File: config.mk
export PLATFORM = asap7
export DESIGN_NAME = prog_stream_tx
export DESIGN_NICKNAME = d
export VERILOG_FILES = /design/src/rtl/prog_stream_tx.sv
export SDC_FILE = /design/constraint.sdc
export NUM_CORES = 1
export LEC_CHECK = 0
export BUFFER_PORTS_ARGS = -buffer_cell BUFx2_ASAP7_75t_R
export CORE_MARGIN = 1
export CORE_UTILIZATION = 50
export CORNER = TC
export CTS_CLUSTER_DIAMETER = 20
export DETAILED_ROUTE_END_ITERATION = 12
export GPL_TIMING_DRIVEN = 0
export PLACE_DENSITY = 0.72
export SLEW_MARGIN = 20
export SYNTH_ARGS = -nofsm -noshare
export SYNTH_HDL_FRONTEND = slang
export SYNTH_SLANG_ARGS = --single-unit
File: constraint.sdc
# times in ps, capacitances in fF
create_clock -name clk -period 390 [get_ports clk]
set_clock_uncertainty 5 [all_clocks]
set_input_delay 78 -clock clk [delete_from_list [all_inputs] [get_ports clk]]
set_output_delay 78 -clock clk [all_outputs]
set_load 0.5 [all_outputs]
File: src/rtl/prog_stream_tx.sv
// prog_stream_tx: host-side transmitter for the datapath's serial instruction-load port.
// Bytes are written into an internal FIFO. After start they are sent LSB first on
// ser_data/ser_enable. Each byte is followed by GAP_CYCLES hold cycles, and the last
// byte by TAIL_CYCLES more. The falling edge of ser_enable then releases the CPU.
//
// Ports:
//   clk, rst            system clock, synchronous active-high reset
//   start, byte_count   transfer request pulse and byte count (sampled in IDLE)
//   wr_valid, wr_data   byte write offer into the FIFO
//   wr_ready            FIFO not full
//   ser_data            serial data to the datapath in_data
//   ser_enable          serial frame enable to the datapath
//   busy, done          transfer in progress / one-cycle end-of-transfer pulse
//   underrun            sticky: a byte was needed while the FIFO was empty
//   checksum            mod-256 sum of transmitted bytes (PROG_STREAM_CHECKSUM_EN only)
//
// Optional feature macro: PROG_STREAM_CHECKSUM_EN
module prog_stream_tx #(
   parameter int unsigned DEPTH       = 16,
   parameter int unsigned MAX_BYTES   = 1024,
   parameter int unsigned GAP_CYCLES  = 1,
   parameter int unsigned TAIL_CYCLES = 2
) (
   input  logic                         clk,
   input  logic                         rst,
   input  logic                         start,
   input  logic [$clog2(MAX_BYTES):0]   byte_count,
   input  logic                         wr_valid,
   input  logic [7:0]                   wr_data,
   output logic                         wr_ready,
   output logic                         ser_data,
   output logic                         ser_enable,
   output logic                         busy,
   output logic                         done,
   output logic                         underrun
`ifdef PROG_STREAM_CHECKSUM_EN
   ,
   output logic [7:0]                   checksum
`endif
);

   localparam int unsigned AW       = $clog2(DEPTH);
   localparam int unsigned PW       = AW + 1;
   localparam int unsigned CW       = $clog2(MAX_BYTES) + 1;
   localparam int unsigned HOLD_MAX = (GAP_CYCLES > TAIL_CYCLES) ? GAP_CYCLES : TAIL_CYCLES;
   localparam int unsigned HW       = $clog2(HOLD_MAX + 1) + 1;

   typedef enum logic [2:0] {
      S_IDLE,
      S_FETCH,
      S_SHIFT,
      S_GAP,
      S_TAIL
   } state_t;

   state_t state_q, state_n;

   logic [7:0]    mem [DEPTH];
   logic [PW-1:0] wr_ptr, rd_ptr, wr_ptr_n, rd_ptr_n;
   logic          fifo_empty, push, pop, wr_ready_n;
   logic [7:0]    head;

   logic [CW-1:0] remaining_q, remaining_n, adv_rem;
   logic [6:0]    shift_q, shift_n;
   logic [3:0]    bit_cnt_q, bit_cnt_n;
   logic [HW-1:0] hold_q, hold_n;
   logic          ser_data_n, ser_enable_n, busy_n, done_n, underrun_n;
   logic          advance, finish;

   // FIFO status and next pointers
   assign fifo_empty = (wr_ptr == rd_ptr);
   assign push       = wr_valid && wr_ready;
   assign head       = mem[rd_ptr[AW-1:0]];
   assign wr_ptr_n   = wr_ptr + PW'(push);
   assign rd_ptr_n   = rd_ptr + PW'(pop);
   // wr_ready is registered as "not full" of the pointers it will see next cycle
   assign wr_ready_n = !((wr_ptr_n[AW] != rd_ptr_n[AW]) &&
                         (wr_ptr_n[AW-1:0] == rd_ptr_n[AW-1:0]));

   // FIFO storage
   always_ff @(posedge clk) begin
      if (push) mem[wr_ptr[AW-1:0]] <= wr_data;
   end

   // State register and datapath registers
   always_ff @(posedge clk) begin
      if (rst) begin
         state_q     <= S_IDLE;
         wr_ptr      <= '0;
         rd_ptr      <= '0;
         wr_ready    <= 1'b1;
         remaining_q <= '0;
         shift_q     <= '0;
         bit_cnt_q   <= '0;
         hold_q      <= '0;
         ser_data    <= 1'b0;
         ser_enable  <= 1'b0;
         busy        <= 1'b0;
         done        <= 1'b0;
         underrun    <= 1'b0;
      end else begin
         state_q     <= state_n;
         wr_ptr      <= wr_ptr_n;
         rd_ptr      <= rd_ptr_n;
         wr_ready    <= wr_ready_n;
         remaining_q <= remaining_n;
         shift_q     <= shift_n;
         bit_cnt_q   <= bit_cnt_n;
         hold_q      <= hold_n;
         ser_data    <= ser_data_n;
         ser_enable  <= ser_enable_n;
         busy        <= busy_n;
         done        <= done_n;
         underrun    <= underrun_n;
      end
   end

   // Next-state and next-output logic. Outputs are computed one edge ahead so
   // a byte's bit 0 appears the cycle after the fetch decision (fall-through pop).
   always_comb begin
      state_n      = state_q;
      remaining_n  = remaining_q;
      shift_n      = shift_q;
      bit_cnt_n    = bit_cnt_q;
      hold_n       = hold_q;
      ser_data_n   = ser_data;
      ser_enable_n = ser_enable;
      busy_n       = busy;
      done_n       = 1'b0;
      underrun_n   = underrun;
      pop          = 1'b0;
      advance      = 1'b0;
      finish       = 1'b0;
      adv_rem      = remaining_q;

      case (state_q)
         S_IDLE: begin
            if (start) begin
               underrun_n = 1'b0;
               if (byte_count != '0) begin
                  remaining_n = byte_count;
                  busy_n      = 1'b1;
                  state_n     = S_FETCH;
               end else begin
                  done_n = 1'b1;
               end
            end
         end
         S_FETCH: begin
            advance = 1'b1;
         end
         S_SHIFT: begin
            if (bit_cnt_q != 4'd8) begin
               ser_data_n = shift_q[0];
               shift_n    = {1'b0, shift_q[6:1]};
               bit_cnt_n  = bit_cnt_q + 4'd1;
            end else begin
               // bit 7 is on the line; the byte is accounted for here
               remaining_n = remaining_q - CW'(1);
               if (GAP_CYCLES != 0) begin
                  hold_n  = HW'(1);
                  state_n = S_GAP;
               end else begin
                  advance = 1'b1;
                  adv_rem = remaining_q - CW'(1);
               end
            end
         end
         S_GAP: begin
            if (hold_q < HW'(GAP_CYCLES)) hold_n = hold_q + HW'(1);
            else                          advance = 1'b1;
         end
         S_TAIL: begin
            if (hold_q < HW'(TAIL_CYCLES)) hold_n = hold_q + HW'(1);
            else                           finish = 1'b1;
         end
         default: state_n = S_IDLE;
      endcase

      // Byte boundary: start the next byte, stall on an empty FIFO, or enter the tail
      if (advance) begin
         if (adv_rem != '0) begin
            if (!fifo_empty) begin
               pop          = 1'b1;
               ser_enable_n = 1'b1;
               ser_data_n   = head[0];
               shift_n      = head[7:1];
               bit_cnt_n    = 4'd1;
               state_n      = S_SHIFT;
            end else begin
               underrun_n = 1'b1;
               state_n    = S_FETCH;
            end
         end else if (TAIL_CYCLES != 0) begin
            hold_n  = HW'(1);
            state_n = S_TAIL;
         end else begin
            finish = 1'b1;
         end
      end

      if (finish) begin
         ser_enable_n = 1'b0;
         done_n       = 1'b1;
         busy_n       = 1'b0;
         state_n      = S_IDLE;
      end
   end

`ifdef PROG_STREAM_CHECKSUM_EN
   logic [7:0] checksum_n;

   // Running mod-256 sum of popped bytes; cleared by an accepted start
   always_comb begin
      checksum_n = checksum;
      if (state_q == S_IDLE && start) checksum_n = '0;
      else if (pop)                   checksum_n = checksum + head;
   end

   always_ff @(posedge clk) begin
      if (rst) checksum <= '0;
      else     checksum <= checksum_n;
   end
`endif

endmodule

File: asap7_excerpts/config.mk
# From asap7/config.mk (excerpt)
# The design's config.mk overrides what is set with ?=.
export DONT_USE_CELLS          = *x1p*_ASAP7* *xp*_ASAP7*
export DONT_USE_CELLS          += SDF* ICG*
export MIN_ROUTING_LAYER       ?= M2
export MIN_CLK_ROUTING_LAYER   ?= M4
export MAX_ROUTING_LAYER       ?= M7
File: asap7_excerpts/tech.lef
# From asap7/lef/asap7_tech_1x_201209.lef (excerpt)
LAYER M1
  TYPE ROUTING ;
  DIRECTION VERTICAL ;
  PITCH 0.036 ;
  WIDTH 0.018 ;
END M1
LAYER M2
  TYPE ROUTING ;
  DIRECTION HORIZONTAL ;
  WIDTH 0.018 ;
  PITCH 0.045 0.036 ;
END M2
LAYER M3
  TYPE ROUTING ;
  DIRECTION VERTICAL ;
  PITCH 0.036 ;
  WIDTH 0.018 ;
END M3
LAYER M4
  TYPE ROUTING ;
  DIRECTION HORIZONTAL ;
  PITCH 0.048 ;
  WIDTH 0.024 ;
END M4
LAYER M5
  TYPE ROUTING ;
  DIRECTION VERTICAL ;
  PITCH 0.048 ;
  WIDTH 0.024 ;
END M5
LAYER M6
  TYPE ROUTING ;
  DIRECTION HORIZONTAL ;
  PITCH 0.064 ;
  WIDTH 0.032 ;
END M6
LAYER M7
  TYPE ROUTING ;
  DIRECTION VERTICAL ;
  PITCH 0.064 ;
  WIDTH 0.032 ;
  TYPE ROUTING ;
  DIRECTION VERTICAL ;
END M7
# From asap7/lef/asap7sc7p5t_28_R_1x_220121a.lef (excerpt)
SITE asap7sc7p5t
  CLASS CORE ;
  SIZE 0.054 BY 0.270 ;
END asap7sc7p5t
File: asap7_excerpts/setRC.tcl
# From asap7/setRC.tcl (excerpt)
# Resistance in kohm and capacitance in fF, per um of wire. Final timing uses extracted values instead.
set_layer_rc -layer M2 -resistance 4.62311E-02 -capacitance 1.84542E-01
set_layer_rc -layer M3 -resistance 3.63251E-02 -capacitance 1.53955E-01
set_layer_rc -layer M4 -resistance 2.03083E-02 -capacitance 1.89434E-01
set_layer_rc -layer M5 -resistance 1.93005E-02 -capacitance 1.71593E-01
set_layer_rc -layer M6 -resistance 1.18619E-02 -capacitance 1.76146E-01
set_layer_rc -layer M7 -resistance 1.25311E-02 -capacitance 1.47030E-01
set_wire_rc -signal -resistance 3.23151E-02 -capacitance 1.73323E-01
set_wire_rc -clock -resistance 5.13971E-02 -capacitance 1.44549E-01
File: asap7_excerpts/cells.lib
/* Parts of the Liberty data used for synthesis and timing (excerpt, values as in the source).
   Cells: for some kinds of gate, the type with the most instances after synthesis of run 1. Some
   cells of the worst setup path after synthesis of run 1 are included. Delay tables are given for
   some arcs of that path. Of an arc's conditions, only those that set its delay on the path are
   kept. Further tables are examples, with their first few index points only. Units and nominal
   conditions, the same in each file, are given once. Other cells, attributes and tables are
   omitted. */
/* asap7/lib/NLDM/asap7sc7p5t_AO_RVT_TT_nldm_211120.lib.gz */
library (asap7sc7p5t_AO_RVT_TT_nldm_211120) {
  delay_model : table_lookup;
  capacitive_load_unit (1,ff);
  leakage_power_unit : "1pW";
  time_unit : "1ps";
  voltage_unit : "1V";
  nom_temperature : 25;
  nom_voltage : 0.7;
  operating_conditions (PVT_0P7V_25C) {
    process : 1;
    temperature : 25;
    voltage : 0.7;
  }
  lu_table_template (delay_template_7x7_x1) {
    variable_1 : input_net_transition;
    variable_2 : total_output_net_capacitance;
  }
  cell (AO21x1_ASAP7_75t_R) {
    area : 0.08748;
    leakage_power () {
      value : 121.333;
    }
    pin (Y) {
      direction : output;
      function : "(A1 * A2) + (B)";
      max_capacitance : 46.08;
    }
    pin (A1) {
      direction : input;
      capacitance : 0.556025;
    }
    pin (A2) {
      direction : input;
      capacitance : 0.57002;
    }
    pin (B) {
      direction : input;
      capacitance : 0.570737;
    }
  }
  cell (AO22x1_ASAP7_75t_R) {
    area : 0.13122;
    pin (Y) {
      direction : output;
      function : "(A1 * A2) + (B1 * B2)";
      max_capacitance : 46.08;
      timing () {
        related_pin : "B1";
        timing_sense : positive_unate;
        timing_type : combinational;
        when : "(!A1 * A2 * B2)";
        cell_fall (delay_template_7x7_x1) {
          index_1 ("5, 10, 20, 40, 80, 160, 320");
          index_2 ("0.72, 1.44, 2.88, 5.76, 11.52, 23.04, 46.08");
          values ( \
            "24.7831, 28.0948, 33.6688, 43.6083, 62.5568, 100.002, 174.693", \
            "26.1323, 29.4411, 35.0247, 44.967, 63.92, 101.367, 176.058", \
            "29.4518, 32.7635, 38.3066, 48.2587, 67.2182, 104.662, 179.353", \
            "35.6188, 38.9376, 44.5293, 54.5257, 73.4586, 110.916, 185.612", \
            "45.0064, 48.4855, 54.3224, 64.4016, 83.5159, 120.996, 195.677", \
            "57.9594, 61.7318, 67.4731, 77.948, 97.0213, 134.672, 209.447", \
            "75.7408, 79.9877, 86.4638, 96.9682, 116.066, 153.522, 228.476" \
          );
        }
      }
    }
    pin (A1) {
      direction : input;
      capacitance : 0.373286;
    }
    pin (A2) {
      direction : input;
      capacitance : 0.408576;
    }
    pin (B1) {
      direction : input;
      capacitance : 0.396932;
    }
    pin (B2) {
      direction : input;
      capacitance : 0.423442;
    }
  }
}
/* asap7/lib/NLDM/asap7sc7p5t_OA_RVT_TT_nldm_211120.lib.gz */
library (asap7sc7p5t_OA_RVT_TT_nldm_211120) {
  lu_table_template (delay_template_7x7_x1) {
    variable_1 : input_net_transition;
    variable_2 : total_output_net_capacitance;
  }
  cell (OA21x2_ASAP7_75t_R) {
    area : 0.10206;
    pin (Y) {
      direction : output;
      function : "(A1 * B) + (A2 * B)";
      max_capacitance : 92.16;
      timing () {
        related_pin : "B";
        timing_sense : positive_unate;
        timing_type : combinational;
        when : "(A1 * !A2)";
        cell_fall (delay_template_7x7_x1) {
          index_1 ("5, 10, 20, 40, 80, 160, 320");
          index_2 ("1.44, 2.88, 5.76, 11.52, 23.04, 46.08, 92.16");
          values ( \
            "16.9089, 19.8966, 25.0504, 34.6623, 53.4749, 90.9577, 165.795", \
            "18.7101, 21.695, 26.8477, 36.534, 55.3382, 92.8392, 167.642", \
            "22.3075, 25.2924, 30.4652, 40.0904, 58.9273, 96.4172, 171.268", \
            "28.3945, 31.4929, 36.7573, 46.3906, 65.257, 102.726, 177.593", \
            "36.7889, 40.1235, 45.6043, 55.4034, 74.2957, 111.751, 186.578", \
            "48.1863, 51.918, 57.7729, 67.7989, 86.6876, 124.128, 198.964", \
            "63.6884, 67.9923, 74.4557, 84.8882, 103.901, 141.344, 216.153" \
          );
        }
      }
    }
    pin (A1) {
      direction : input;
      capacitance : 0.554684;
    }
    pin (A2) {
      direction : input;
      capacitance : 0.584891;
    }
    pin (B) {
      direction : input;
      capacitance : 0.572654;
    }
  }
}
/* asap7/lib/NLDM/asap7sc7p5t_SEQ_RVT_TT_nldm_220123.lib */
library (asap7sc7p5t_SEQ_RVT_TT_nldm_220123) {
  power_lut_template (passive_power_template_7x1) {
    variable_1 : input_transition_time;
  }
  cell (DFFHQNx1_ASAP7_75t_R) {
    area : 0.2916;
    leakage_power () {
      value : 229.737;
    }
    pin (QN) {
      direction : output;
      function : "IQN";
      max_capacitance : 46.08;
    }
    pin (CLK) {
      direction : input;
      capacitance : 0.474736;
      internal_power () {
        when : "(!D * !QN)";
        fall_power (passive_power_template_7x1) {
          index_1 ("5, 10");
          values ( \
            "0.573837, 0.570405" \
          );
        }
      }
    }
    pin (D) {
      direction : input;
      capacitance : 0.558822;
    }
    ff (IQN,IQNN) {
      clocked_on : "CLK";
      next_state : "!D";
    }
  }
}
/* asap7/lib/NLDM/asap7sc7p5t_SIMPLE_RVT_TT_nldm_211120.lib.gz */
library (asap7sc7p5t_SIMPLE_RVT_TT_nldm_211120) {
  lu_table_template (delay_template_7x7_x1) {
    variable_1 : input_net_transition;
    variable_2 : total_output_net_capacitance;
  }
  power_lut_template (power_template_7x7_x1) {
    variable_1 : input_transition_time;
    variable_2 : total_output_net_capacitance;
  }
  cell (NAND2x1_ASAP7_75t_R) {
    area : 0.08748;
    leakage_power () {
      value : 91.2355;
    }
    pin (Y) {
      direction : output;
      function : "(!A) + (!B)";
      max_capacitance : 46.08;
      internal_power () {
        related_pin : "B";
        rise_power (power_template_7x7_x1) {
          index_1 ("5, 10, 20");
          index_2 ("0.72, 1.44");
          values ( \
            "0.193895, 0.201608", \
            "0.186267, 0.19231", \
            "0.178721, 0.183319" \
          );
        }
      }
    }
    pin (A) {
      direction : input;
      capacitance : 0.990183;
    }
    pin (B) {
      direction : input;
      capacitance : 0.990331;
    }
  }
  cell (OR5x1_ASAP7_75t_R) {
    area : 0.11664;
    pin (Y) {
      direction : output;
      function : "(A) + (B) + (C) + (D) + (E)";
      max_capacitance : 46.08;
      timing () {
        related_pin : "E";
        timing_sense : positive_unate;
        timing_type : combinational;
        cell_fall (delay_template_7x7_x1) {
          index_1 ("5, 10, 20, 40, 80, 160, 320");
          index_2 ("0.72, 1.44, 2.88, 5.76, 11.52, 23.04, 46.08");
          values ( \
            "45.4282, 49.9858, 57.2298, 69.0952, 89.6148, 127.793, 202.651", \
            "46.5301, 51.051, 58.3369, 70.1981, 90.7104, 128.885, 203.747", \
            "48.4148, 52.9409, 60.2208, 72.0801, 92.6114, 130.787, 205.631", \
            "51.6454, 56.1852, 63.4548, 75.3126, 95.836, 134.026, 208.878", \
            "56.4926, 61.1164, 68.4875, 80.4544, 101.062, 139.182, 214.048", \
            "62.7173, 67.5539, 75.1443, 87.3886, 108.389, 146.953, 221.826", \
            "71.0968, 76.2651, 84.3625, 97.1768, 118.579, 157.382, 232.573" \
          );
        }
      }
    }
    pin (A) {
      direction : input;
      capacitance : 0.516661;
    }
    pin (B) {
      direction : input;
      capacitance : 0.469667;
    }
    pin (C) {
      direction : input;
      capacitance : 0.468006;
    }
    pin (D) {
      direction : input;
      capacitance : 0.468636;
    }
    pin (E) {
      direction : input;
      capacitance : 0.505944;
    }
  }
}
[After elaboration in Yosys (flattened, before gate mapping)]
Memories as Yosys holds them, arrays and structs flattened. A register that Yosys moved wholly into a read port is not among the register bits.
Index checks and enable logic that the tools add are counted.
Storage, ports and cells
  output and inout port bits: 6
  RAM bits: 128
  memories: 1
  flip-flop bits (word level): 44
  bits of input ports: 23
Memories
  mem: words 16, bits a word 8, read ports 1, clocked after Yosys merged registers in 1, write ports 1, line 58  | logic [7:0] mem [DEPTH];
Cells by class
  order comparisons: 2
  muxes and demuxes: 51
  equality and inequality tests: 15
  add/subtract/negate cells: 5
  reductions and logical operators: 13
  bitwise operators: 1
Operators by type and width (number)
  7-bit 2-to-1 mux: 5
  11-bit 2-to-1 mux: 3
  3-bit 2-to-1 mux: 10
  4-bit 2-to-1 mux: 6
  1-bit 2-to-1 mux: 22
  11-bit one-hot mux with 2 select lines: 1
  11-bit nonzero test: 2
  3-bit one-hot mux with 3 select lines: 2
  11-bit by 1-bit subtractor with 11-bit output (second input constant): 1
  5-bit by 1-bit adder with 5-bit output: 2
  3-bit != test (second input constant): 3
  4-bit AND reduction: 2
  3-bit by 2-bit == test with 1-bit output (second input constant): 2
  2-bit != test (second input constant): 3
  3-bit AND reduction: 2
  5-bit == test: 1
  4-bit by 1-bit adder with 4-bit output (second input constant): 1
  4-bit == test: 1
  4-bit != test (second input constant): 1
  3-bit by 1-bit adder with 3-bit output (second input constant): 1
  3-bit by 1-bit == test with 1-bit output (second input constant): 1
  3-bit == test (second input constant): 1
  3-bit logical NOT: 1
  3-bit by 1-bit < comparator with 1-bit output (second input constant): 1
  other kinds (11): 12

[Longest topological paths before layout]
Gate-level depths: netlist of run 1.
  depth after elaboration: 8
  gate-level depth with buffers: 9
  gate-level depth less buffers: 7

[Worst setup path before layout of run 1]
Ideal clock, no wire load.
  path kind: input to register
  start: in byte_count[10]
  end: reg remaining_q[6], in the netlist adv_rem[6]
  arrival time: 324.1 ps
  buffers on the path: 2
  data required time: 367.7 ps
  stages on the path: 9
  slack: 43.7 ps
  cells stage by stage: OR4x1 OR5x1 AO22x1 AND3x1 BUFx3 BUFx3 OA21x2 OAI22x1 AND2x2
Between the ends
  word-level cells in the longest chain between the ends: 3
Ends and longest elaborated chain
  from (decl): line 27  | input logic [$clog2(MAX_BYTES):0] byte_count,
  11-bit nonzero test: line 140  | if (byte_count != '0) begin
  2-bit != test (no line)
  4-bit AND reduction (no line)
  to (signal assigned): line 106  | remaining_q <= remaining_n;
  to (decl): line 63  | logic [CW-1:0] remaining_q, remaining_n, adv_rem;
No other way between the ends.
A chain may end at the register's enable or synchronous reset.

[Worst setup path in the final report of run 1]
  start: reg wr_ptr[1]
  end: reg wr_ready
Between the ends
  word-level cells in the longest chain between the ends: 8
Ends and longest elaborated chain
  from (decl): line 59  | logic [PW-1:0] wr_ptr, rd_ptr, wr_ptr_n, rd_ptr_n;
  from (signal assigned): line 103  | wr_ptr <= wr_ptr_n;
  5-bit == test: line 71  | assign fifo_empty = (wr_ptr == rd_ptr);
  1-bit 2-to-1 mux: line 183  | if (!fifo_empty) begin
  1-bit 2-to-1 mux: line 182  | if (adv_rem != '0) begin
  1-bit 2-to-1 mux: line 181  | if (advance) begin
  5-bit by 1-bit adder with 5-bit output: line 75  | assign rd_ptr_n = rd_ptr + PW'(pop);
  4-bit == test or 1-bit != test (tied branches): line 78, 77
  1-bit logical AND (*): line 77  | assign wr_ready_n = !((wr_ptr_n[AW] != rd_ptr_n[AW]) &&
  1-bit logical NOT (*): line 77
  to (signal assigned): line 105  | wr_ready <= wr_ready_n;
  to (decl): line 30  | output logic wr_ready,
Every way passes the cells marked *; elsewhere a longest branch is shown, timed or not.

[The excerpt's cells in the synthesized netlist of run 1]
Cells by type
  DFFHQNx1: number 172, area of all instances 50.155 µm²
  NAND2x1: number 136, area of all instances 11.897 µm²
  AO21x1: number 102, area of all instances 8.923 µm²
  OA21x2: number 101, area of all instances 10.308 µm²
  OR5x1: number 5, area of all instances 0.583 µm²
  AO22x1: number 4, area of all instances 0.525 µm²
  types not in the excerpt (27): number 470, area of all instances 42.107 µm²
  total: number 990, area of all instances 124.499 µm²

[Cell delays on the worst setup path before layout of run 1]
Ideal clock, no wire load.
Launch
  path kind: input to register
  arrival at the input port: 78.0 ps
Arcs
  OR4x1: timing arc D -> Y, edge in and out fall -> fall, input transition 0.0 ps, fanout 1, output load 0.51 fF, cell delay 34.4 ps
  OR5x1: timing arc E -> Y, edge in and out fall -> fall, input transition 12.5 ps, fanout 3, output load 2.12 fF, cell delay 55.0 ps
  AO22x1: timing arc B1 -> Y, edge in and out fall -> fall, input transition 26.4 ps, fanout 2, output load 1.06 fF, cell delay 33.0 ps
  AND3x1: timing arc C -> Y, edge in and out fall -> fall, input transition 13.6 ps, fanout 1, output load 0.63 fF, cell delay 18.0 ps
  BUFx3: timing arc A -> Y, edge in and out fall -> fall, input transition 8.5 ps, fanout 7, output load 5.83 fF, cell delay 23.9 ps
  BUFx3: timing arc A -> Y, edge in and out fall -> fall, input transition 17.6 ps, fanout 10, output load 5.99 fF, cell delay 27.4 ps
  OA21x2: timing arc B -> Y, edge in and out fall -> fall, input transition 18.0 ps, fanout 1, output load 1.21 fF, cell delay 21.1 ps
  OAI22x1: timing arc A2 -> Y, edge in and out fall -> rise, input transition 10.8 ps, fanout 1, output load 0.53 fF, cell delay 11.1 ps
  AND2x2: timing arc B -> Y, edge in and out rise -> rise, input transition 21.3 ps, fanout 1, output load 0.56 fF, cell delay 22.2 ps
End of the path
  arrival time: 324.1 ps
  data required time: 367.7 ps
  slack: 43.7 ps

==> impl_results.md, run 1 <==
- Starting Density: 0.506
- Total negative slack: 0 ps
- # hold bufs at CTS: 0
- Final Cycle Share: 0.912
- CP required: 463 ps
- First-pass GRT wire length: 4.19 mm
- Commonest non-fill, non-tap cells in the layout: DFFHQNx1 (172), NAND2x1 (136), AO21x1 (102)
- Share of cells above drive strength 1: 0.342
- Clock transition at path regs: 21 ps
- Most common cell after layout, fill and taps aside: DFFHQNx1
- Cells after synthesis: 990
- Placement Setup Slack: 2.40 ps
- Die Y: 17.8 um
- DRT iter0 DRCs: 168
- Hold WC Path Type: in -> reg
- Via Count: 8942
- Port buffer count: 27
- Clock latency on the worst-skew pair: 88 ps
- Setup CP Type: reg -> reg
- Top Metal Used: M5
- Yosys reg bits: 172
- Vias per cell: 7.68
- Area contributors post-synth: DFFHQNx1 (40%), NAND2x1 (9.6%), OA21x2 (8.3%), AO21x1 (7.2%), OA211x2 (5.2%)
- DR WL M3: 1.33 mm
- Final Critical Period: 356 ps
- WHS: 18.2 ps
- Die ar.: 316 um^2
- Syn. warnings: 1
- VDD IR-drop max: 5.33 mV
- Seq/Total Area, Yosys: 0.403
- Synth area leader: DFFHQNx1
- Cell area after layout: 136 um^2
- Finished Core Util: 0.554
- GP Congestion: 0.580
- Final cell count without fillers: 1165
- Post-layout nets: 1059
- Total Routing Usage GR: 0.106
- Crit. End Element: flip-flop
- Vias in the first global route: 7752
- Area post-placement: 130 um^2
- Mapped Avg Cell Area: 0.126 um^2
- Drt drc: 0
- N_diodes: 0
- Total CTS buffers: 17
- Root buf cell: BUFx4
- Total gr overflow: 0
- Area growth from synthesis to layout: 9.40%
- Top-area cell type share of the netlist area: 0.403
- WL M4: 292 um
- Max_slew headroom: 0.780
- Most common cell on crit path: XNOR2x1
- Setup-failing EPs final: 0
- Clk buf depth: 2
- Worst Setup Slack, final: 34.3 ps
- Status: finished clean
- Final wirelength: 2.81 mm
- Setup crit start kind: flip-flop
- CTS tree: done
- H-tree depth: 4
- Routed Antenna Nets: 0
- Final Slew Violations: 0
- CORE AREA: 246 um^2
- Static power due to leakage: 129 nW
- Final Power: 1.50 mW
- # Max-Cap Violations: 0
- Row cnt: 58
- Mapped Area: 124 um^2
- WP data arrival: 429 ps
- Worst-Margin Slew: 70.3 ps
- Largest net degree at the start of global routing: 17
- IO Pins: 29
- DP Wirelength: 2.01 mm
- DR pass1 iterations: 4
- CP peak stage delay: 78 ps
- Placed insts: 1133
- Fmax: 2.81 GHz
- Hold Vio Cnt, Final: 0
- RSZ-0062 raised after global routing: no
- Cell Chain, Critical Path: OR4x1, OR3x1, BUFx6f, XNOR2x1, XNOR2x1, XNOR2x1, OR5x1
- PostCTS Resize Cnt: 0
- Die width: 17.8 um
- Cell variety after synth: 33
- Worst path slowest cell: DFFHQNx1
- Sink Count: 172
- Crit-path max FO: 10
- Mapped Nets: 1013
- Postcts setup bufs: 0
- WL M2: 1.12 mm
- Average wire per cell in the routed design: 2.41 um
- Power per standard cell area: 11000 nW/um^2
[layout make-up]
cell class                      instances  area, um^2
Fill cell                            1291         110
Multi-Input combinational cell        663        65.2
Sequential cell                       172        50.2
Buffer                                 77        5.77
Clock buffer                           20        4.36
Inverter                               78        3.41
Tap cell                              116        3.38
Clock inverter                         12        2.00
Timing Repair Buffer                   27        1.97
[flip-flops by register name, indices dropped and copies added, names as in the netlist]
| name | count |
|---|---|
| mem | 128 |
| adv_rem | 11 |
| shift_q | 7 |
| rd_ptr | 5 |
| wr_ptr | 5 |
| bit_cnt_q | 4 |
| hold_q | 3 |
| state_q | 3 |
| busy | 1 |
| done | 1 |
| ser_data | 1 |
| ser_enable | 1 |
| underrun | 1 |
| wr_ready | 1 |
[path summary, 6_finish.rpt]
path              slack [ps]  cells after the start         to       start
setup / recovery          34                      7   wr_ready   wr_ptr[1]
hold / removal            18                      2  mem[9][5]  wr_data[5]
setup reg to reg          34                      7   wr_ready   wr_ptr[1]
hold reg to reg           48                      1  mem[3][6]   mem[3][6]
[synth_stat cells]
cell type	n
OA31x2	1
OA211x2	56
NAND2x1	136
XNOR2x2	8
AO221x1	6
NOR2x2	1
OR2x2	10
NOR2x1	65
XOR2x2	2
AOI211x1	1
AND5x1	3
AND2x2	42
BUFx2	70
AO21x1	102
AND4x1	10
OAI22x1	3
INVx1	78
BUFx3	6
AOI21x1	13
OAI21x1	19
AO32x1	1
OA22x2	2
XNOR2x1	7
DFFHQNx1	172
OR4x1	6
BUFx6f	1
AO22x1	4
AND3x1	28
NOR3x1	1
AOI221x1	1
OR5x1	5
OA21x2	101
OR3x1	29
[worst max-delay path: cells and delay by family, from the launching register on]
| kind | cells | cell delay, ps |
|---|---|---|
| buffers and inverters | 1 | 25 |
| DFF | 1 | 78 |
| xor gates and xnor gates | 3 | 80 |
| and+or+nand+nor | 3 | 158 |
[kinds of logic (layout without fill, tap and decap cells)]
logic type	after synthesis	count (layout)	synth area share
xor gates and xnor gates	17	17	0.0227
AOI/OAI and AO/OA	310	310	0.260
buffers and inverters	155	214	0.0738
and+or+nand+nor	336	336	0.241
DFF	172	172	0.403
[power by group]
part	internal, mW	switching [mW]
logic	0.188	0.172
registers	0.623	0.0483
clock network	0.252	0.221
[per-layer routing]
metal,up-vias,GRT usage
M1,3417,-
M2,4910,0.261
M3,554,0.207
M4,61,0.0233
M5,0,0.0249
M6,0,0
M7,-,0
(Power assumes the default switching activity.)
==> inputs of run 2 (changes only) <==
--- a/config.mk
+++ b/config.mk
@@ -11,8 +11,10 @@
 export CORNER = TC
 export CTS_CLUSTER_DIAMETER = 20
 export DETAILED_ROUTE_END_ITERATION = 12
+export GPL_ROUTABILITY_DRIVEN = 0
 export GPL_TIMING_DRIVEN = 0
 export PLACE_DENSITY = 0.72
+export RECOVER_POWER = 100
 export SLEW_MARGIN = 20
 export SYNTH_ARGS = -nofsm -noshare
 export SYNTH_HDL_FRONTEND = slang
==> run 2 against run 1 <==
Final cell count did not move; first-iteration DRC count did not move; count of clock-buffer cells in the layout did not move; fmax fell by 0.37%; largest power group unchanged.
==> impl_results.md, run 2 (synthesis results as in run 1) <==
- Gate power share: 0.239
- Vias per cell: 7.67
- Final Slew Violations: 0
- Crit-path max FO: 9
- Final wirelength: 2.81 mm
- Total Routing Usage GR: 0.106
- Vias in the first global route: 7752
- Fillcell total: 1292
- Die Y: 17.8 um
- Clock latency on the worst-skew pair: 88 ps
- Cells on Worst Hold Path: 2
- RSZ-0062 raised after global routing: no
- Commonest non-fill, non-tap cells in the layout: DFFHQNx1 (172), NAND2x1 (136), AO21x1 (102)
- Area growth from synthesis to layout: 9.37%
- Port buffer count: 27
- Worst hold path endpoint: mem[9][5]
- WP data arrival: 430 ps
- Crit. End Element: flip-flop
- DR pass1 iterations: 4
- Drt drc: 0
- Die ar.: 316 um^2
- Via Count: 8938
- CTS tree: done
- Row cnt: 58
- # Max-Cap Violations: 0
- # hold bufs at CTS: 0
- Area post-placement: 130 um^2
- IO Pins: 29
- Sink Count: 172
- Postcts setup bufs: 0
- Power per standard cell area: 11000 nW/um^2
- R2r setup slk: 33 ps
- Average wire per cell in the routed design: 2.41 um
- Starting Density: 0.506
- PostCTS Resize Cnt: 0
- Clock power frac: 0.315
- Share of cells above drive strength 1: 0.342
- Placement Setup Slack: 2.40 ps
- VDD IR-drop max: 5.33 mV
- Die width: 17.8 um
- Final Cycle Share: 0.915
- Worst r2r src: rd_ptr[0]
- DRT iter0 DRCs: 168
- Final Critical Period: 357 ps
- Routed Antenna Nets: 0
- First-pass GRT wire length: 4.19 mm
- Largest register FFs: 128
- Post-layout nets: 1059
- Largest net degree at the start of global routing: 17
- Root buf cell: BUFx4
- Sw Share: 0.293
- Worst-Margin Slew: 70.3 ps
- Number of cells on the worst reg-to-reg path: 8
- Total negative slack: 0 ps
- Hold path start: wr_data[5]
- Hold Vio Cnt, Final: 0
- H-tree depth: 4
- Final Power: 1.50 mW
- Psw: 441 uW
- Worst flop-to-flop path endpoint: wr_ready
- Worst Setup Slack, final: 33.0 ps
- Internal: 1.06 mW
- Setup crit start kind: flip-flop
- CP required: 463 ps
- Setup CP Type: reg -> reg
- Setup-failing EPs final: 0
- N_diodes: 0
- Clock transition at path regs: 21 ps
- Reg power frac: 0.447
- Fmax: 2.80 GHz
- Status: finished clean
- Total CTS buffers: 17
- Most common cell after layout, fill and taps aside: DFFHQNx1
- Static power due to leakage: 128 nW
- Total gr overflow: 0
- Clk buf depth: 2
- Max_slew headroom: 0.780
- Hold WC Path Type: in -> reg
- Cell area after layout: 136 um^2
- DP Wirelength: 2.01 mm
- CORE AREA: 246 um^2
run 2: changes by cell type in the layout (fill, tap and decap cells not counted):
cell | before | now
BUFx3 | 6 | 3
BUFx2 | 97 | 100
run 2: worst max-delay path: stages (launching register included):
cell and delay [ps]:
DFFHQNx1 50, BUFx2 35, XNOR2x1 32, AND5x1 55
NOR2x2 22, NAND2x1 35, OR3x1 36, XOR2x2 31
OR5x1 45
run 2: cell type report:
type | instances | area (um^2) | area share
inverter | 78 | 3.41 | 0.0251
buffer | 77 | 5.73 | 0.0421
sequential | 172 | 50.2 | 0.368
multi-input combinational | 663 | 65.2 | 0.479
tap | 116 | 3.38 | 0.0248
clock buffer | 20 | 4.36 | 0.0320
clock inverter | 12 | 2.00 | 0.0147
timing repair buffer | 27 | 1.97 | 0.0145
run 2: worst max-delay path by stage:
stage                    from  cells past startpoint  slack [ps]         end
2_1_floorplan  byte_count[10]                      9          44  adv_rem[6]
6_report            rd_ptr[0]                      8          33    wr_ready
3_5_place_dp   byte_count[10]                     10           2  adv_rem[6]
5_1_grt             rd_ptr[0]                      8          25    wr_ready
3_3_place_gp   byte_count[10]                     10           2  adv_rem[6]
4_1_cts             wr_ptr[1]                      7          38    wr_ready
run 2: through the flow:
| stage | cells | util | hold WS, ps |
|---|---|---|---|
| floorplan | 990 | - | 46.4 |
| global placement | 1133 | 0.528 | 48.0 |
| detailed placement | 1133 | 0.528 | 48.3 |
| CTS | 1165 | 0.554 | 15.5 |
| global route | 1165 | 0.553 | 13.7 |
| finish | 1165 | 0.553 | 18.2 |
run 2: power by group through the flow:
stage	logic, mW	registers (mW)	clock network, mW
after floorplan	0.308	0.684	0
after CTS	0.358	0.672	0.474
after detailed placement	0.357	0.689	0
after global routing	0.373	0.674	0.490
final	0.359	0.671	0.473
after global placement	0.355	0.689	0
run 2: metal layers:
layer | wire [um] | up-vias | GRT usage
M5 | 65 | 0 | 0.0249
M3 | 1330 | 557 | 0.207
M1 | - | 3417 | -
M2 | 1120 | 4903 | 0.261
M4 | 292 | 61 | 0.0233
M7 | 0 | - | 0
M6 | 0 | 0 | 0
